This run uses the IHP SG13G2 PDK with a modified .lib file. The gates' delay, capacitance and power values were changed, so the results differ from those of the original IHP SG13G2. The other PDK files (.lef, .gds, wire RC) are unchanged.

`src/rtl/uart_command_receiver.sv`:
```
// 8N1 UART receiver for the host command link: synchronised RX, mid-bit sampling,
// start-glitch rejection and stop-bit framing check, with registered byte/strobe outputs.
module uart_command_receiver #(
    parameter int CLKS_PER_BIT = 5208,
    parameter int INT_WIDTH    = 8
) (
    input  logic                 MESSAGE_INTERPRETER_CLOCK_50,
    input  logic                 MESSAGE_INTERPRETER_RESET_InHigh,
    input  logic                 UART_RX_In,
    output logic [INT_WIDTH-1:0] UART_DATA_OutBus,
    output logic                 UART_FLAGDATA_OutHigh,
    output logic                 UART_FRAMEERR_OutHigh,
    output logic                 UART_BUSY_OutHigh
);

    localparam int CNT_W = (CLKS_PER_BIT > 1) ? $clog2(CLKS_PER_BIT) : 1;
    localparam logic [CNT_W-1:0] HALF     = CNT_W'((CLKS_PER_BIT - 1) / 2);
    localparam logic [CNT_W-1:0] LAST     = CNT_W'(CLKS_PER_BIT - 1);
    localparam logic [2:0]       LAST_BIT = 3'(INT_WIDTH - 1);

    typedef enum logic [2:0] {
        ST_IDLE,
        ST_START,
        ST_DATA,
        ST_STOP,
        ST_BREAK
    } state_t;

    state_t                 state;
    logic [CNT_W-1:0]       bit_cnt;
    logic [2:0]             bit_idx;
    logic [INT_WIDTH-1:0]   shift;

    logic                   rx_meta;
    logic                   rx_s;
    logic                   rx_prev;
    logic [1:0]             sync_fill;
    logic                   armed;
    logic                   start_edge;

    // armed only rises once the synchroniser carries a real pin sample that is high,
    // so a line held low through reset release is never mistaken for a start bit.
    // NOTE: all sequential state uses non-blocking assignments so every flop samples
    // pre-edge values regardless of block evaluation order.
    always_ff @(posedge MESSAGE_INTERPRETER_CLOCK_50 or posedge MESSAGE_INTERPRETER_RESET_InHigh) begin
        if (MESSAGE_INTERPRETER_RESET_InHigh) begin
            rx_meta   <= 1'b1;
            rx_s      <= 1'b1;
            rx_prev   <= 1'b1;
            sync_fill <= 2'b00;
            armed     <= 1'b0;
        end else begin
            rx_meta   <= UART_RX_In;
            rx_s      <= rx_meta;
            rx_prev   <= rx_s;
            sync_fill <= {sync_fill[0], 1'b1};
            if (sync_fill[1] && rx_s) begin
                armed <= 1'b1;
            end
        end
    end

    assign start_edge = armed && rx_prev && !rx_s;

    always_ff @(posedge MESSAGE_INTERPRETER_CLOCK_50 or posedge MESSAGE_INTERPRETER_RESET_InHigh) begin
        if (MESSAGE_INTERPRETER_RESET_InHigh) begin
            state                 <= ST_IDLE;
            bit_cnt               <= '0;
            bit_idx               <= '0;
            shift                 <= '0;
            UART_DATA_OutBus      <= '0;
            UART_FLAGDATA_OutHigh <= 1'b0;
            UART_FRAMEERR_OutHigh <= 1'b0;
            UART_BUSY_OutHigh     <= 1'b0;
        end else begin
            UART_FLAGDATA_OutHigh <= 1'b0;
            UART_FRAMEERR_OutHigh <= 1'b0;

            case (state)
                ST_IDLE: begin
                    bit_cnt <= '0;
                    bit_idx <= '0;
                    if (start_edge) begin
                        state             <= ST_START;
                        UART_BUSY_OutHigh <= 1'b1;
                    end
                end

                ST_START: begin
                    if (bit_cnt == HALF) begin
                        bit_cnt <= '0;
                        if (!rx_s) begin
                            state <= ST_DATA;
                        end else begin
                            state             <= ST_IDLE;
                            UART_BUSY_OutHigh <= 1'b0;
                        end
                    end else begin
                        bit_cnt <= bit_cnt + 1'b1;
                    end
                end

                ST_DATA: begin
                    if (bit_cnt == LAST) begin
                        bit_cnt <= '0;
                        shift   <= {rx_s, shift[INT_WIDTH-1:1]};
                        if (bit_idx == LAST_BIT) begin
                            bit_idx <= '0;
                            state   <= ST_STOP;
                        end else begin
                            bit_idx <= bit_idx + 3'd1;
                        end
                    end else begin
                        bit_cnt <= bit_cnt + 1'b1;
                    end
                end

                // Leaving at mid-stop gives half a bit of margin for a back-to-back start bit.
                ST_STOP: begin
                    if (bit_cnt == LAST) begin
                        bit_cnt <= '0;
                        if (rx_s) begin
                            UART_DATA_OutBus      <= shift;
                            UART_FLAGDATA_OutHigh <= 1'b1;
                            UART_BUSY_OutHigh     <= 1'b0;
                            state                 <= ST_IDLE;
                        end else begin
                            UART_FRAMEERR_OutHigh <= 1'b1;
                            state                 <= ST_BREAK;
                        end
                    end else begin
                        bit_cnt <= bit_cnt + 1'b1;
                    end
                end

                ST_BREAK: begin
                    if (rx_s) begin
                        state             <= ST_IDLE;
                        UART_BUSY_OutHigh <= 1'b0;
                    end
                end

                default: begin
                    state             <= ST_IDLE;
                    UART_BUSY_OutHigh <= 1'b0;
                end
            endcase
        end
    end

endmodule

```
`config.mk`:
```
export PLATFORM = ihp-sg13g2
export DESIGN_NAME = uart_command_receiver
export DESIGN_NICKNAME = d
export VERILOG_FILES = /design/src/rtl/uart_command_receiver.sv
export SDC_FILE = /design/constraint.sdc
export NUM_CORES = 1
export LEC_CHECK = 0
export ABC_CLOCK_PERIOD_IN_PS = 1800
export BUFFER_PORTS_ARGS = -buffer_cell sg13g2_buf_2
export CAP_MARGIN = 20
export CORE_UTILIZATION = 59
export CTS_CLUSTER_SIZE = 5
export DETAILED_ROUTE_END_ITERATION = 10
export GPL_ROUTABILITY_DRIVEN = 0
export HOLD_SLACK_MARGIN = 0.15
export LIB_FILES = /design/modified/sg13g2_stdcell_typ_1p20V_25C.lib
export PLACE_DENSITY_LB_ADDON = 0.2
export SKIP_LAST_GASP = 1
export SYNTH_ARGS = -nofsm -noshare
export SYNTH_HDL_FRONTEND = slang
export SYNTH_SLANG_ARGS = --single-unit
```
`constraint.sdc`:
```
create_clock -name MESSAGE_INTERPRETER_CLOCK_50 -period 1.8 [get_ports MESSAGE_INTERPRETER_CLOCK_50]
set_clock_uncertainty 0.2 [all_clocks]
set_input_delay 0.54 -clock MESSAGE_INTERPRETER_CLOCK_50 [delete_from_list [all_inputs] [get_ports MESSAGE_INTERPRETER_CLOCK_50]]
set_output_delay 0.54 -clock MESSAGE_INTERPRETER_CLOCK_50 [all_outputs]
set_load 0.01 [all_outputs]
```
`ihp-sg13g2_excerpts/config.mk`:
```
# Excerpt of ihp-sg13g2/config.mk
# The design's config.mk overrides what is set with ?=.
export DONT_USE_CELLS += \
sg13g2_lgcp_1 \
sg13g2_sighold \
sg13g2_slgcp_1 \
sg13g2_dfrbp_2
export MIN_ROUTING_LAYER    ?= Metal2
export MAX_ROUTING_LAYER    ?= Metal5
```
`ihp-sg13g2_excerpts/tech.lef`:
```
# Excerpt of ihp-sg13g2/lef/sg13g2_tech.lef
LAYER Metal2
  TYPE ROUTING ;
  DIRECTION VERTICAL ;
  PITCH 0.48 ;
  WIDTH 0.20 ;
END Metal2
LAYER Metal3
  TYPE ROUTING ;
  DIRECTION HORIZONTAL ;
  PITCH 0.42 ;
  WIDTH 0.20 ;
END Metal3
LAYER Metal4
  TYPE ROUTING ;
  DIRECTION VERTICAL ;
  PITCH 0.48 ;
  WIDTH 0.20 ;
END Metal4
LAYER Metal5
  TYPE ROUTING ;
  DIRECTION HORIZONTAL ;
  PITCH 0.42 ;
  WIDTH 0.20 ;
END Metal5
# Excerpt of ihp-sg13g2/lef/sg13g2_stdcell.lef
SITE CoreSite
  CLASS CORE ;
  SIZE 0.48 BY 3.78 ;
END CoreSite
```
`ihp-sg13g2_excerpts/setRC.tcl`:
```
# Excerpt of ihp-sg13g2/setRC.tcl
# Resistance in kohm and capacitance in pF, per um of wire. Final timing uses extracted values instead.
set_layer_rc -layer Metal2 -resistance 2.53519E-03 -capacitance 1.69121E-04
set_layer_rc -layer Metal3 -resistance 1.54329E-03 -capacitance 1.82832E-04
set_layer_rc -layer Metal4 -resistance 6.31424E-04 -capacitance 1.66454E-04
set_layer_rc -layer Metal5 -resistance 6.84051E-04 -capacitance 8.57431E-05
set_wire_rc -signal -resistance 2.07259E-03 -capacitance 1.73072E-04
set_wire_rc -clock -resistance 2.48603E-03 -capacitance 1.44812E-04
```
`ihp-sg13g2_excerpts/modified/cells.lib`:
```
/* Modified .lib (not the original IHP SG13G2 values) */
/* An excerpt, not the whole library; the values are the modified ones that the flow read. It holds,
   for a selection of cell families, the type with the most total area after synthesis of run 1.
   Some cells of the worst setup path after synthesis of run 1 are included. Delay tables are given
   for some arcs of that path, cut to the rows and columns near its slews and loads. Where several
   tables fit an arc's edges, the slowest sets its delay; tables that set no delay on this path are
   left out. The other tables are samples, cut to their first index points. Other cells, attributes
   and tables are omitted. */
/* /design/modified/sg13g2_stdcell_typ_1p20V_25C.lib (modified) */
library (sg13g2_stdcell_typ_1p20V_25C) {
  delay_model : table_lookup;
  capacitive_load_unit (1,pf);
  leakage_power_unit : "1pW";
  time_unit : "1ns";
  voltage_unit : "1V";
  nom_voltage : 1.2;
  power_lut_template (POWER_7x7ds1) {
    variable_1 : input_transition_time;
    variable_2 : total_output_net_capacitance;
  }
  lu_table_template (TIMING_DELAY_7x7ds1) {
    variable_1 : input_net_transition;
    variable_2 : total_output_net_capacitance;
  }
  power_lut_template (passive_POWER_7x1ds1) {
    variable_1 : input_transition_time;
  }
  cell (sg13g2_a21oi_1) {
    area : 9.072;
    cell_leakage_power : 152.254;
    pin (Y) {
      direction : "output";
      function : "!((A1*A2)+B1)";
      timing () {
        related_pin : "A1";
        timing_sense : negative_unate;
        timing_type : combinational;
        cell_rise (TIMING_DELAY_7x7ds1) {
          index_1 ("0.0186, 0.0966");
          index_2 ("0.001, 0.0234, 0.039");
          values ( \
            "0.0379973, 0.144749, 0.217676", \
            "0.0588447, 0.171041, 0.244311" \
          );
        }
      }
    }
    pin (A1) {
      direction : "input";
      capacitance : 0.00262211;
    }
    pin (A2) {
      direction : "input";
      capacitance : 0.00265306;
    }
    pin (B1) {
      direction : "input";
      capacitance : 0.00250411;
    }
  }
  cell (sg13g2_and2_1) {
    area : 9.072;
    cell_leakage_power : 260.083;
    pin (X) {
      direction : "output";
      function : "(A*B)";
      timing () {
        related_pin : "A";
        timing_sense : positive_unate;
        timing_type : combinational;
        cell_rise (TIMING_DELAY_7x7ds1) {
          index_1 ("0.0186, 0.0966, 0.174");
          index_2 ("0.001, 0.0234");
          values ( \
            "0.0543639, 0.110767", \
            "0.0807595, 0.137961", \
            "0.098081, 0.15596" \
          );
        }
      }
    }
    pin (A) {
      direction : "input";
      capacitance : 0.00277139;
    }
    pin (B) {
      direction : "input";
      capacitance : 0.00276437;
    }
  }
  cell (sg13g2_buf_4) {
    area : 14.5152;
    cell_leakage_power : 445.307;
    pin (X) {
      direction : "output";
      function : "A";
      timing () {
        related_pin : "A";
        timing_sense : positive_unate;
        timing_type : combinational;
        cell_fall (TIMING_DELAY_7x7ds1) {
          index_1 ("0.0186, 0.0966");
          index_2 ("0.001, 0.0936");
          values ( \
            "0.0499557, 0.101317", \
            "0.0798761, 0.132044" \
          );
        }
      }
    }
    pin (A) {
      direction : "input";
      capacitance : 0.0039613;
    }
  }
  cell (sg13g2_dfrbpq_1) {
    area : 48.9888;
    cell_leakage_power : 495.201;
    pin (Q) {
      direction : "output";
      function : "IQ";
      timing () {
        related_pin : "CLK";
        timing_sense : non_unate;
        timing_type : rising_edge;
        cell_rise (TIMING_DELAY_7x7ds1) {
          index_1 ("0.0186, 0.0966");
          index_2 ("0.001, 0.0234");
          values ( \
            "0.156312, 0.221556", \
            "0.193883, 0.259702" \
          );
        }
      }
    }
    pin (CLK) {
      direction : "input";
      capacitance : 0.0026312;
      internal_power () {
        rise_power (passive_POWER_7x1ds1) {
          index_1 ("0.0186, 0.0966");
          values ( \
            "0.00729089, 0.00703593" \
          );
        }
      }
    }
    pin (D) {
      direction : "input";
      capacitance : 0.00134864;
    }
    pin (RESET_B) {
      direction : "input";
      capacitance : 0.00483233;
    }
    ff (IQ,IQN) {
      clear : "RESET_B'";
      clocked_on : "CLK";
      next_state : "D";
    }
  }
  cell (sg13g2_inv_1) {
    area : 5.4432;
    cell_leakage_power : 121.596;
    pin (Y) {
      direction : "output";
      function : "!(A)";
      timing () {
        related_pin : "A";
        timing_sense : negative_unate;
        timing_type : combinational;
        cell_rise (TIMING_DELAY_7x7ds1) {
          index_1 ("0.0186, 0.0966");
          index_2 ("0.001, 0.0234");
          values ( \
            "0.0127501, 0.0526361", \
            "0.0246967, 0.078975" \
          );
        }
      }
    }
    pin (A) {
      direction : "input";
      capacitance : 0.00278143;
    }
  }
  cell (sg13g2_mux2_1) {
    area : 18.144;
    cell_leakage_power : 426.166;
    pin (X) {
      direction : "output";
      function : "(!S*A0)+(S*A1)";
      timing () {
        related_pin : "S";
        timing_sense : negative_unate;
        timing_type : combinational;
        when : "(A0 * !A1)";
        cell_fall (TIMING_DELAY_7x7ds1) {
          index_1 ("0.0186, 0.0966");
          index_2 ("0.001, 0.0234");
          values ( \
            "0.156626, 0.231293", \
            "0.194351, 0.268937" \
          );
        }
      }
      internal_power () {
        related_pin : "S";
        rise_power (POWER_7x7ds1) {
          index_1 ("0.0186, 0.0966, 0.174");
          index_2 ("0.001, 0.0234, 0.039");
          values ( \
            "0.00998445, 0.0104031, 0.0104334", \
            "0.00988397, 0.0102814, 0.0103456", \
            "0.00984965, 0.0101692, 0.010237" \
          );
        }
      }
    }
    pin (A0) {
      direction : "input";
      capacitance : 0.00247469;
    }
    pin (A1) {
      direction : "input";
      capacitance : 0.0025673;
    }
    pin (S) {
      direction : "input";
      capacitance : 0.00449478;
    }
  }
  cell (sg13g2_nand2_1) {
    area : 7.2576;
    cell_leakage_power : 90.1826;
    pin (Y) {
      direction : "output";
      function : "!(A*B)";
      timing () {
        related_pin : "A";
        timing_sense : negative_unate;
        timing_type : combinational;
        cell_fall (TIMING_DELAY_7x7ds1) {
          index_1 ("0.0966, 0.174");
          index_2 ("0.001, 0.0234");
          values ( \
            "0.0619295, 0.193751", \
            "0.0769541, 0.235402" \
          );
        }
      }
    }
    pin (A) {
      direction : "input";
      capacitance : 0.00245304;
    }
    pin (B) {
      direction : "input";
      capacitance : 0.0025314;
    }
  }
  cell (sg13g2_nor2_1) {
    area : 7.2576;
    cell_leakage_power : 105.313;
    pin (Y) {
      direction : "output";
      function : "!(A+B)";
      internal_power () {
        related_pin : "B";
        rise_power (POWER_7x7ds1) {
          index_1 ("0.0186, 0.0966");
          index_2 ("0.001, 0.0234, 0.039");
          values ( \
            "0.00193233, 0.00229375, 0.00229592", \
            "0.00186016, 0.00207464, 0.00210536" \
          );
        }
      }
    }
    pin (A) {
      direction : "input";
      capacitance : 0.00243254;
    }
    pin (B) {
      direction : "input";
      capacitance : 0.00233525;
    }
  }
  cell (sg13g2_nor4_1) {
    area : 10.8864;
    pin (Y) {
      direction : "output";
      function : "!(A+B+C+D)";
      timing () {
        related_pin : "D";
        timing_sense : negative_unate;
        timing_type : combinational;
        cell_rise (TIMING_DELAY_7x7ds1) {
          index_1 ("0.0186, 0.0966");
          index_2 ("0.001, 0.0234");
          values ( \
            "0.0548874, 0.262327", \
            "0.0737201, 0.281943" \
          );
        }
      }
    }
    pin (A) {
      direction : "input";
      capacitance : 0.0023894;
    }
    pin (B) {
      direction : "input";
      capacitance : 0.0024024;
    }
    pin (C) {
      direction : "input";
      capacitance : 0.00237786;
    }
    pin (D) {
      direction : "input";
      capacitance : 0.00226607;
    }
  }
  cell (sg13g2_o21ai_1) {
    area : 9.072;
    cell_leakage_power : 219.087;
    pin (Y) {
      direction : "output";
      function : "!((A1+A2)*B1)";
      timing () {
        related_pin : "A1";
        timing_sense : negative_unate;
        timing_type : combinational;
        cell_rise (TIMING_DELAY_7x7ds1) {
          index_1 ("0.0186, 0.0966");
          index_2 ("0.001, 0.0234, 0.039");
          values ( \
            "0.0541416, 0.181138, 0.268097", \
            "0.0772321, 0.207386, 0.294574" \
          );
        }
      }
    }
    pin (A1) {
      direction : "input";
      capacitance : 0.0028321;
    }
    pin (A2) {
      direction : "input";
      capacitance : 0.0028061;
    }
    pin (B1) {
      direction : "input";
      capacitance : 0.00269609;
    }
  }
  cell (sg13g2_or2_1) {
    area : 9.072;
    cell_leakage_power : 113.746;
    pin (X) {
      direction : "output";
      function : "(A+B)";
      timing () {
        related_pin : "A";
        timing_sense : positive_unate;
        timing_type : combinational;
        cell_rise (TIMING_DELAY_7x7ds1) {
          index_1 ("0.0186, 0.0966, 0.174");
          index_2 ("0.001, 0.0234");
          values ( \
            "0.0546757, 0.118671", \
            "0.0907245, 0.155227", \
            "0.113972, 0.179318" \
          );
        }
      }
    }
    pin (A) {
      direction : "input";
      capacitance : 0.00187625;
    }
    pin (B) {
      direction : "input";
      capacitance : 0.00174581;
    }
  }
  cell (sg13g2_tiehi) {
    area : 7.2576;
    cell_leakage_power : 65.6147;
    pin (L_HI) {
      direction : "output";
      function : "1";
    }
  }
  cell (sg13g2_xnor2_1) {
    area : 14.5152;
    cell_leakage_power : 313.575;
    pin (Y) {
      direction : "output";
      function : "!(A^B)";
      timing () {
        related_pin : "A";
        timing_sense : non_unate;
        timing_type : combinational;
        cell_rise (TIMING_DELAY_7x7ds1) {
          index_1 ("0.0186, 0.0966");
          index_2 ("0.001, 0.0234, 0.039");
          values ( \
            "0.0402531, 0.137947, 0.204497", \
            "0.060634, 0.161751, 0.22857" \
          );
        }
      }
    }
    pin (A) {
      direction : "input";
      capacitance : 0.00477852;
    }
    pin (B) {
      direction : "input";
      capacitance : 0.00432506;
    }
  }
}
```
Results with the modified .lib:
---- The excerpt's cells in the synthesized netlist of run 1 ----
cells by type
  cell type                      number  area (sq um)
  dfrbpq_1                       44      2155.5
  mux2_1                         18      326.6
  nor2_1                         20      145.2
  nand2_1                        15      108.9
  a21oi_1                        10      90.7
  o21ai_1                        8       72.6
  xnor2_1                        5       72.6
  nor4_1                         5       54.4
  inv_1                          9       49.0
  buf_4                          2       29.0
  and2_1                         2       18.1
  or2_1                          2       18.1
  tiehi                          1       7.3
  types not in the excerpt (15)  50      547.8
  all cells                      191     3695.8

---- Worst setup path after synthesis of run 1, arc by arc ----
Ideal clock, no wire load.
launch
  path kind ............................... flip-flop to flip-flop
  clock arrival at the launching flip-flop .. 0.0000 ns
arcs
  cell type  pins    transitions  slew at the input (ns)  load capacitance (pF)  arc delay (ns)  arrival at the output (ns)
  dfrbpq_1   CLK->Q  rise->rise   0.0000                  0.0129                 0.1820          0.1820
  nand3_1    B->Y    rise->fall   0.0629                  0.0038                 0.1001          0.2820
  buf_4      A->X    fall->fall   0.0724                  0.0189                 0.0806          0.3627
  nor4_2     C->Y    fall->rise   0.0249                  0.0132                 0.1282          0.4908
  nand2_1    A->Y    rise->fall   0.1334                  0.0074                 0.1107          0.6016
  nor4_1     D->Y    fall->rise   0.0856                  0.0028                 0.0882          0.6898
  buf_2      A->X    rise->rise   0.0903                  0.0363                 0.1162          0.8060
  mux2_1     S->X    rise->fall   0.0678                  0.0014                 0.1816          0.9876
end of the path
  data arrival time ....................... 0.9876 ns
  data required time ...................... 1.4768 ns
  setup slack ............................. 0.4892 ns

Results with the modified .lib:
==> results of run 1 <==
-- stage by stage --
step / setup WS, ps / instance area [um^2] / util (%)
after floorplan: 411 / 3700 / -
after global placement: 361 / 3860 / 64.8
after detailed placement: 308 / 3860 / 64.8
after CTS: 301 / 4430 / 74.5
after global routing: 128 / 4430 / 74.5
final: 247 / 4430 / 74.5
-- cell type report --
class	count	area (um^2)	area share, %
Multi-Input combinational cell	131	1420	32.1
Tie cell	1	7.26	0.164
Clock buffer	9	131	2.95
Clock inverter	4	21.8	0.491
Inverter	9	49.0	1.10
Sequential cell	44	2160	48.6
Timing Repair Buffer	53	646	14.6
-- layer usage --
metal | GRT usage, % | routed length, um | share of wire, % | vias to the layer above
Metal5 | 0 | 8 | 0.13 | -
Metal4 | 0 | 191 | 3.0 | 2
Metal3 | 10.6 | 2690 | 43 | 46
Metal2 | 19.1 | 3390 | 54 | 758
Metal1 | - | - | - | 815
-- synthesized netlist by cell type (3+ instances only) --
master	instances
a22oi_1	3
o21ai_1	8
buf_1	3
nand2_1	15
xnor2_1	5
nand3b_1	3
dfrbpq_1	44
nand3_1	8
nor4_1	5
xor2_1	5
nand4_1	5
a21o_1	3
nand2b_1	4
a21oi_1	10
mux2_1	18
nor2b_1	3
nor3_1	7
nor2_1	20
inv_1	9
-- worst paths after layout --
kind | from | end | slack [ps] | cells past startpoint
min in group asynchronous | MESSAGE_INTERPRETER_RESET_InHigh | armed$_DFFE_PP0P_ | 410 | 2
max in group asynchronous | MESSAGE_INTERPRETER_RESET_InHigh | state[0]$_DFFE_PP0P_ | 640 | 4
min reg2reg | shift[4]$_DFFE_PP0P_ | UART_DATA_OutBus[4]$_DFFE_PP0P_ | 150 | 1
max | bit_cnt[0]$_DFFE_PP0P_ | shift[6]$_DFFE_PP0P_ | 250 | 6
min | shift[4]$_DFFE_PP0P_ | UART_DATA_OutBus[4]$_DFFE_PP0P_ | 150 | 1
max reg2reg | bit_cnt[0]$_DFFE_PP0P_ | shift[6]$_DFFE_PP0P_ | 250 | 6
-- cell families (layout without fill, tap and decap cells) --
family,count (synthesis),in the layout,synth area share [%]
compound gates,24,24,6.33
xor+xnor,10,10,3.93
buf+inv,15,75,2.95
flops,44,44,58.3
mux,18,18,8.84
other cells,1,1,0.196
simple gates,79,79,19.4
-- worst max-delay path, cell delays in order (launching register included) --
cell      delay (ps)
dfrbpq_1         220
nand3_1          150
nor4_2           170
nand2_1          170
nor4_1           110
buf_1            180
mux2_1           230
-- placed cells by master (no fill, tap or decap), types with 4 or more instances in the layout --
master         synthesis  final
nand4_1                5      5
nor2_1                20     20
nor3_1                 7      7
xnor2_1                5      5
mux2_1                18     18
dlygate4sd3_1          0     26
buf_4                  2      9
xor2_1                 5      5
o21ai_1                8      8
nand2b_1               4      4
buf_2                  1     14
nand3_1                8      8
buf_1                  3     13
nor4_1                 5      5
a21oi_1               10     10
nand2_1               15     15
inv_1                  9     13
dfrbpq_1              44     44
-- registers in the layout, indices dropped and copies added (netlist names) --
signal	flops
UART_BUSY_OutHigh	1
UART_DATA_OutBus	8
UART_FLAGDATA_OutHigh	1
UART_FRAMEERR_OutHigh	1
armed	1
bit_cnt	13
bit_idx	3
rx_meta	1
rx_prev	1
rx_s	1
shift	8
state	3
sync_fill	2
-- where the power goes --
group,switching (mW),internal [mW]
sequential,0.0600,0.950
clock,0.214,0.203
combinational,0.163,0.176
==> flow_metrics.py, run 1 <==
metrics = {
    "logic_synthesis": {
        "synth-seq-cells": 44,
        "synth_top_area_share_pct": 58.3,
        "syn_inst": 191,
        "synth_nets": 194,
        "synth.area.top_cells": "dfrbpq_1 58%, mux2_1 8.8%, nor2_1 3.9%, nand2_1 2.9%, a21oi_1 2.5%",
        "synth_cell_types": 28,
        "synth-main-ff-cell": "dfrbpq_1",
        "ys_warn_count": 1,
        "synth.largest_area_cell": "dfrbpq_1",
        "synth_area_mm2": 0.00370,
        "ys_seq_area_share_pct": 58.3,
        "synth_area_per_cell_um2": 19.4,
    },
    "cts": {
        "postCtsSetupBuffers": 0,
        "ctsHoldBuffers": 26,
        "clockBufferDepth": 2,
        "cts.sink_count": 44,
        "worstSkewPairLatency_ps": 180,
        "cts_max_level": 3,
        "cts-resized-gates": 0,
        "path_clk_slew_ps": 40,
        "cts_tree": "done",
        "root_buffer": "buf_4",
        "cts_buffers": 9,
    },
    "floorplanning": {
        "taps": 0,
        "core-area_mm2": 0.00595,
        "die_w_um": 114,
        "die_h_um": 114,
        "rows": 20,
        "io_pins": 14,
        "design.die.area_mm2": 0.0130,
        "initial_core_util_pct": 62.1,
    },
    "placed_design": {
        "dp.cells": 212,
        "place.port_buffers": 13,
        "place_hpwl_um": 4250,
    },
    "power_and_ir_drop": {
        "p_leak_nw": 146,
        "power_mw": 1.77,
        "power.density_mw_per_mm2": 398,
        "peakVddDrop_v": 0.00289,
    },
    "sta": {
        "setup_viol": 0,
        "worstMarginPinSlew_ps": 272,
        "clock.fmax_mhz": 644,
        "fin_crit_ps": 1550,
        "rsz0062_at_grt": "false",
        "finalHoldViolCount": 0,
        "drv_fanout": 0,
        "maxSlewViolCount": 0,
        "slew_headroom_pct": 89.1,
        "tns_ps": 0,
        "timing.hold.ws_ps": 146,
        "period_share_pct": 86.3,
    },
    "grt": {
        "first_global_vias": 1644,
        "antenna_found_initial": 0,
        "grt_max_degree": 9,
        "grt_usage_pct": 7.17,
        "grt_first_pass_wirelength_um": 10200,
        "grt_overflow_total": 0,
    },
    "detailed_routing": {
        "routed_wl_um": 6280,
        "route.detailed.drc": 0,
        "final_antenna_net_count": 0,
        "avgViaCountPerCell": 6.46,
        "vias": 1621,
        "post_drt_wl_per_cell_um": 25.0,
        "drt_iter0_markers": 123,
        "first_pass_iters": 4,
    },
    "finish": {
        "fill_cells": 249,
        "fin_nets": 252,
        "fin_cells": 251,
        "n_antenna_cell": 0,
        "area_growth_pct": 20.0,
        "drive_gt1_share_pct": 10.4,
    },
    "outcome": {
        "status": "finished clean",
    },
    "critical_path": {
        "cp.required_ps": 1660,
        "worstSetupEndpointType": "flip-flop",
        "cp.arrival_ps": 1410,
        "cp_max_fo": 8,
        "worst-setup-path-type": "reg2reg",
        "worstSetupStartpointType": "flip-flop",
    },
    "run": {
        "drv_cap": 0,
    },
    "worst_hold_path": {
        "hp-class": "reg2reg",
    },
}
(Power assumes the default switching activity.)
==> inputs of run 2 (changes only) <==
--- a/config.mk
+++ b/config.mk
@@ -5,6 +5,7 @@
 export SDC_FILE = /design/constraint.sdc
 export NUM_CORES = 1
 export LEC_CHECK = 0
+export ABC_AREA = 1
 export ABC_CLOCK_PERIOD_IN_PS = 1800
 export BUFFER_PORTS_ARGS = -buffer_cell sg13g2_buf_2
 export CAP_MARGIN = 20
Results with the modified .lib:
==> flow_metrics.py, run 2 <==
metrics = {
    "logic_synthesis": {
        "ys_warn_count": 1,
        "synth.area.top_cells": "dfrbpq_1 54%, nor2_1 12%, nor3_1 10%, inv_1 8.8%, a21oi_1 3.6%",
        "synth.largest_area_cell": "dfrbpq_1",
        "synth_area_mm2": 0.00402,
        "synth.most_common_cell": "nor2_1",
        "synth_area_per_cell_um2": 14.2,
        "synth-seq-cells": 44,
        "synth_nets": 286,
        "synth_top_area_share_pct": 53.7,
        "synth-main-ff-cell": "dfrbpq_1",
        "syn_inst": 283,
        "netlist_top_cells_count": "69 x nor2_1, 65 x inv_1, 46 x nor3_1",
        "synth_cell_types": 21,
        "ys_seq_area_share_pct": 53.7,
    },
    "critical_path": {
        "critical_path_depth": 11,
        "cp_max_fo": 6,
        "crit_path_end": "shift[0]$_DFFE_PP0P_",
        "r2r_cells": 11,
        "critPathMaxStageDelay_ps": 310,
        "r2r_slack_ps": 130,
        "worstSetupEndpointType": "flip-flop",
        "worstSetupStartpointType": "flip-flop",
        "cp.required_ps": 1670,
        "crit_path_top_delay_cell": "dlygate4sd3_1",
        "worstSetupStartpoint": "bit_cnt[12]$_DFFE_PP0P_",
        "crit_chain": "dlygate4sd3_1 -> inv_1 -> nor3_1 -> nand3_1 -> buf_4 -> nor2_2 -> buf_1 -> nor2_1 -> nor2_1 -> dlygate4sd3_1 -> inv_1",
        "path_buf_inv": 6,
        "path_delay_family": "buffers and inverters",
        "worst-setup-path-type": "reg2reg",
        "cp.arrival_ps": 1550,
        "r2r-end": "shift[0]$_DFFE_PP0P_",
        "r2r_start": "bit_cnt[12]$_DFFE_PP0P_",
    },
    "cts": {
        "clockBufferDepth": 2,
        "root_buffer": "buf_4",
        "worstSkewPairLatency_ps": 180,
        "cts_tree": "done",
        "cts_max_level": 3,
        "cts-resized-gates": 0,
        "cts.sink_count": 44,
        "cts_buffers": 9,
        "path_clk_slew_ps": 30,
    },
    "sta": {
        "period_share_pct": 93.1,
        "fin_ws_ps": 125,
        "clock.fmax_mhz": 597,
        "timing.hold.ws_ps": 155,
        "finalHoldViolCount": 0,
        "setup_viol": 0,
        "worstMarginPinSlew_ps": 177,
        "drv_fanout": 0,
        "maxSlewViolCount": 0,
        "rsz0062_at_grt": "false",
        "fin_crit_ps": 1670,
        "slew_headroom_pct": 92.9,
        "tns_ps": 0,
    },
    "finish": {
        "fill_cells": 276,
        "seq_area_mm2": 0.00216,
        "area_growth_pct": 27.6,
        "final_cell_mix": "69 x inv_1, 69 x nor2_1, 47 x dlygate4sd3_1",
        "top_regs": "bit_cnt (13), UART_DATA_OutBus (8), shift (8)",
        "regMostFlops": "bit_cnt",
        "largest_reg_flops": 13,
        "drive_gt1_share_pct": 10.0,
        "fin_nets": 370,
        "n_antenna_cell": 0,
        "final_cell_area_mm2": 0.00512,
        "multi_input_area_mm2": 0.00142,
        "fin_util_pct": 78.6,
    },
    "floorplanning": {
        "core-area_mm2": 0.00652,
        "die_h_um": 117,
        "initial_core_util_pct": 61.6,
        "io_pins": 14,
        "design.die.area_mm2": 0.0138,
        "rows": 21,
        "die_w_um": 117,
        "taps": 0,
    },
    "grt": {
        "grt_overflow_total": 0,
        "grt_use_metal3_pct": 11.6,
        "first_global_vias": 2009,
        "grtUsagemetal4_pct": 0,
        "top_usage_layer": "Metal2",
        "use_metal2_pct": 20.9,
        "grt_first_pass_wirelength_um": 12000,
        "grt_usage_pct": 7.83,
        "grt_max_degree": 9,
        "antenna_found_initial": 0,
    },
    "detailed_routing": {
        "first_pass_iters": 4,
        "drt_iter0_markers": 81,
        "avgViaCountPerCell": 5.51,
        "routed_wl_um": 7350,
        "vias": 2032,
        "post_drt_wl_per_cell_um": 19.9,
        "route.detailed.drc": 0,
        "final_antenna_net_count": 0,
    },
    "placed_design": {
        "place_hpwl_um": 4330,
        "placed_area_mm2": 0.00417,
        "dp_slack_ps": 473,
        "place.port_buffers": 13,
    },
    "power_and_ir_drop": {
        "power.density_mw_per_mm2": 346,
        "p_leak_nw": 146,
        "peakVddDrop_v": 0.00361,
    },
    "outcome": {
        "status": "finished clean",
    },
    "run": {
        "drv_cap": 0,
    },
    "worst_hold_path": {
        "hp-class": "reg2reg",
    },
}
[run 2: cell types whose count changed after synthesis, sizes merged, moves of 6 or more]
cell / delta
a21oi: +6
inv: +59
mux2: -18
nand2: -7
nand3: -6
nor2: +54
nor2b: +12
nor3: +40
nor4: -6
o21ai: -7
[run 2: how the worst min path moves through the flow]
| stage | start | endpoint | slack (ps) | cells after the start |
|---|---|---|---|---|
| floorplan | rx_meta$_DFF_PP1_ | rx_s$_DFF_PP1_ | -20 | 0 |
| global placement | rx_meta$_DFF_PP1_ | rx_s$_DFF_PP1_ | -20 | 0 |
| detailed placement | rx_meta$_DFF_PP1_ | rx_s$_DFF_PP1_ | -20 | 0 |
| CTS | bit_cnt[3]$_DFFE_PP0P_ | bit_cnt[4]$_DFFE_PP0P_ | 150 | 4 |
| global route | bit_cnt[4]$_DFFE_PP0P_ | bit_cnt[5]$_DFFE_PP0P_ | 180 | 4 |
| finish | bit_cnt[3]$_DFFE_PP0P_ | bit_cnt[4]$_DFFE_PP0P_ | 150 | 4 |
[run 2: routing by layer]
| metal | vias up | routed length (um) |
|---|---|---|
| Metal5 | - | 0 |
| Metal2 | 908 | 4040 |
| Metal3 | 55 | 3050 |
| Metal4 | 0 | 266 |
| Metal1 | 1069 | - |
[run 2: cell families (layout without fill, tap and decap cells)]
kind of cell	Yosys count	in the layout	synth area share (%)
buffers and inverters	72	158	10.9
other	1	1	0.181
AND/OR/NAND/NOR	147	147	30.7
XOR/XNOR	1	1	0.362
flip-flops	44	44	53.7
AO/OA/AOI/OAI	18	18	4.16
[run 2: worst min-delay path: stages (launching register included)]
cell and delay [ps]:
dfrbpq_1 200, inv_1 30, nor2_1 30, nor2_1 40, nor3_1 30
[run 2: area by class of cell]
| type | count | share of cell area (%) |
|---|---|---|
| Clock buffer | 9 | 2.55 |
| Clock inverter | 4 | 0.425 |
| Inverter | 68 | 7.33 |
| Multi-Input combinational cell | 166 | 27.6 |
| Sequential cell | 44 | 42.1 |
| Tie cell | 1 | 0.142 |
| Timing Repair Buffer | 77 | 19.9 |
[run 2: per-stage QoR]
stage / power (mW) / instances
5_1_grt: 1.88 / 369
6_report: 1.77 / 369
3_3_place_gp: 1.26 / 306
4_1_cts: 1.76 / 366
2_1_floorplan: 1.19 / 283
3_5_place_dp: 1.26 / 306
[run 2: where the power goes]
group / total, mW / switching (mW) / internal, mW
combinational: 0.392 / 0.219 / 0.173
sequential: 0.956 / 0.0295 / 0.927
clock: 0.425 / 0.222 / 0.203
total: 1.77 / 0.471 / 1.30
[run 2: what timing repair did]
action,4_1_cts,5_1_grt
endpoints found under the setup margin,0,5
hold endpoints to repair,38,0
setup buffers,0,3
hold buffers,47,0
==> inputs of run 3 (changes only) <==
--- a/config.mk
+++ b/config.mk
@@ -7,11 +7,11 @@
 export LEC_CHECK = 0
 export ABC_AREA = 1
 export ABC_CLOCK_PERIOD_IN_PS = 1800
-export BUFFER_PORTS_ARGS = -buffer_cell sg13g2_buf_2
 export CAP_MARGIN = 20
-export CORE_UTILIZATION = 59
+export CORE_UTILIZATION = 60
 export CTS_CLUSTER_SIZE = 5
 export DETAILED_ROUTE_END_ITERATION = 10
+export DONT_BUFFER_PORTS = 1
 export GPL_ROUTABILITY_DRIVEN = 0
 export HOLD_SLACK_MARGIN = 0.15
 export LIB_FILES = /design/modified/sg13g2_stdcell_typ_1p20V_25C.lib
Results with the modified .lib:
==> flow_metrics.py, run 3 (same netlist as run 2, synthesis figures left out) <==
metrics = {
    "detailed_routing": {
        "post_drt_wl_per_cell_um": 18.7,
        "final_antenna_net_count": 0,
        "vias": 1924,
        "avgViaCountPerCell": 5.48,
        "drt_iter0_markers": 114,
        "wl_metal2_um": 3570,
        "first_pass_iters": 4,
        "dr_wl_metal4_um": 141,
        "routed_wl_um": 6560,
        "route.detailed.drc": 0,
        "dr_wl_metal3_um": 2850,
    },
    "critical_path": {
        "crit_chain": "dlygate4sd3_1 -> inv_1 -> nor3_1 -> nand3_1 -> buf_2 -> buf_1 -> buf_1 -> nor3_1 -> nor2_1 -> dlygate4sd3_1 -> inv_1",
        "worstSetupStartpointType": "flip-flop",
        "cp_max_fo": 6,
        "cp.required_ps": 1670,
        "critPathMaxStageDelay_ps": 300,
        "crit_path_top_delay_cell": "dlygate4sd3_1",
        "worstSetupEndpointType": "flip-flop",
        "worst-setup-path-type": "reg2reg",
        "r2r-end": "shift[0]$_DFFE_PP0P_",
        "r2r_cells": 11,
        "r2r_start": "bit_cnt[12]$_DFFE_PP0P_",
        "r2r_slack_ps": 130,
        "cp.arrival_ps": 1540,
    },
    "worst_hold_path": {
        "worstHoldStart": "UART_DATA_OutBus[6]$_DFFE_PP0P_",
        "holdPathEnd": "UART_DATA_OutBus[6]$_DFFE_PP0P_",
        "hold_depth": 3,
        "hp-class": "reg2reg",
    },
    "cts": {
        "root_buffer": "buf_4",
        "cts_buffers": 9,
        "cts_tree": "done",
        "clockBufferDepth": 2,
        "cts.sink_count": 44,
        "cts-resized-gates": 0,
        "worstSkewPairLatency_ps": 180,
        "cts_max_level": 3,
        "path_clk_slew_ps": 40,
    },
    "finish": {
        "drive_gt1_share_pct": 6.84,
        "n_antenna_cell": 0,
        "final_cell_mix": "69 x inv_1, 69 x nor2_1, 46 x nor3_1",
        "regMostFlops": "bit_cnt",
        "largest_reg_flops": 13,
        "top_regs": "bit_cnt (13), UART_DATA_OutBus (8), shift (8)",
        "fin_nets": 352,
        "area_growth_pct": 21.8,
        "fill_cells": 272,
    },
    "floorplanning": {
        "die_w_um": 117,
        "rows": 21,
        "initial_core_util_pct": 62.4,
        "core-area_mm2": 0.00644,
        "die_h_um": 117,
        "io_pins": 14,
        "taps": 0,
        "design.die.area_mm2": 0.0136,
    },
    "sta": {
        "maxSlewViolCount": 0,
        "rsz0062_at_grt": "false",
        "clock.fmax_mhz": 598,
        "tns_ps": 0,
        "drv_fanout": 0,
        "finalHoldViolCount": 0,
        "period_share_pct": 92.9,
        "slew_headroom_pct": 92.2,
        "fin_crit_ps": 1670,
        "worstMarginPinSlew_ps": 195,
        "setup_viol": 0,
    },
    "outcome": {
        "status": "finished clean",
    },
    "run": {
        "drv_cap": 0,
    },
    "grt": {
        "antenna_found_initial": 0,
        "first_global_vias": 1945,
        "grt_overflow_total": 0,
        "grt_max_degree": 9,
        "grt_usage_pct": 7.20,
        "grt_first_pass_wirelength_um": 11300,
    },
    "power_and_ir_drop": {
        "p_leak_nw": 152,
        "power.density_mw_per_mm2": 360,
        "peakVddDrop_v": 0.00340,
        "power_mw": 1.76,
    },
    "placed_design": {
        "place_hpwl_um": 4380,
        "place.port_buffers": 0,
    },
}
run 3: changes by cell type in the layout (fill, tap and decap cells not counted), sizes merged:
cell / previous run / this run
buf: 39 / 29
dlygate4sd3: 47 / 39
run 3: what timing repair did:
item,in CTS,in global routing
setup buffers,0,4
hold buffers,39,0
hold endpoints to repair,37,0
endpoints found under the setup margin,0,2
run 3: area by class of cell:
class,instances,area (um^2),share of cell area (%)
inverters,68,376,7.68
clock buffers,9,131,2.67
repair buffers,59,786,16.1
clock inverters,4,21.8,0.445
flip-flops and latches,44,2160,44.1
tie cells,1,7.26,0.148
multi-input cells,166,1420,28.9
run 3: through the flow:
| step | setup WS, ps | cells | cell area (um^2) | utilization, % | hold slack (ps) |
|---|---|---|---|---|---|
| final | 127 | 351 | 4890 | 76.0 | 141 |
| after global routing | 12.0 | 351 | 4890 | 76.0 | 166 |
| after CTS | 17.3 | 347 | 4860 | 75.5 | 150 |
| after detailed placement | 502 | 295 | 4070 | 63.2 | -13.8 |
| after global placement | 509 | 295 | 4070 | 63.2 | -16.1 |
| after floorplan | 411 | 283 | 4020 | - | -16.7 |
run 3: critical path: cells and delay by family (launching register included):
kind / cells / cell delay [ps]
buffers and inverters: 7 / 890
flip-flops: 1 / 180
AND/OR/NAND/NOR: 4 / 290
run 3: how the worst max path moves through the flow:
| stage | start | endpoint | slack [ps] |
|---|---|---|---|
| final | bit_cnt[12]$_DFFE_PP0P_ | shift[0]$_DFFE_PP0P_ | 130 |
| after global routing | bit_cnt[12]$_DFFE_PP0P_ | shift[0]$_DFFE_PP0P_ | 10 |
| after CTS | bit_cnt[12]$_DFFE_PP0P_ | shift[3]$_DFFE_PP0P_ | 20 |
| after detailed placement | MESSAGE_INTERPRETER_RESET_InHigh | bit_cnt[4]$_DFFE_PP0P_ | 500 |
| after global placement | MESSAGE_INTERPRETER_RESET_InHigh | bit_cnt[4]$_DFFE_PP0P_ | 510 |
| after floorplan | MESSAGE_INTERPRETER_RESET_InHigh | UART_BUSY_OutHigh$_DFFE_PP0P_ | 410 |
run 3: power breakdown:
part | switching [mW] | internal, mW
sequential | 0.0314 | 0.927
combinational | 0.211 | 0.172
clock | 0.214 | 0.203
run 3: routing by layer:
metal	vias to the layer above	part of all wire [%]	track usage, %
Metal1	1030	-	-
Metal2	861	54	18.6
Metal3	33	43	11.2
Metal4	0	2.1	0
Metal5	-	0	0
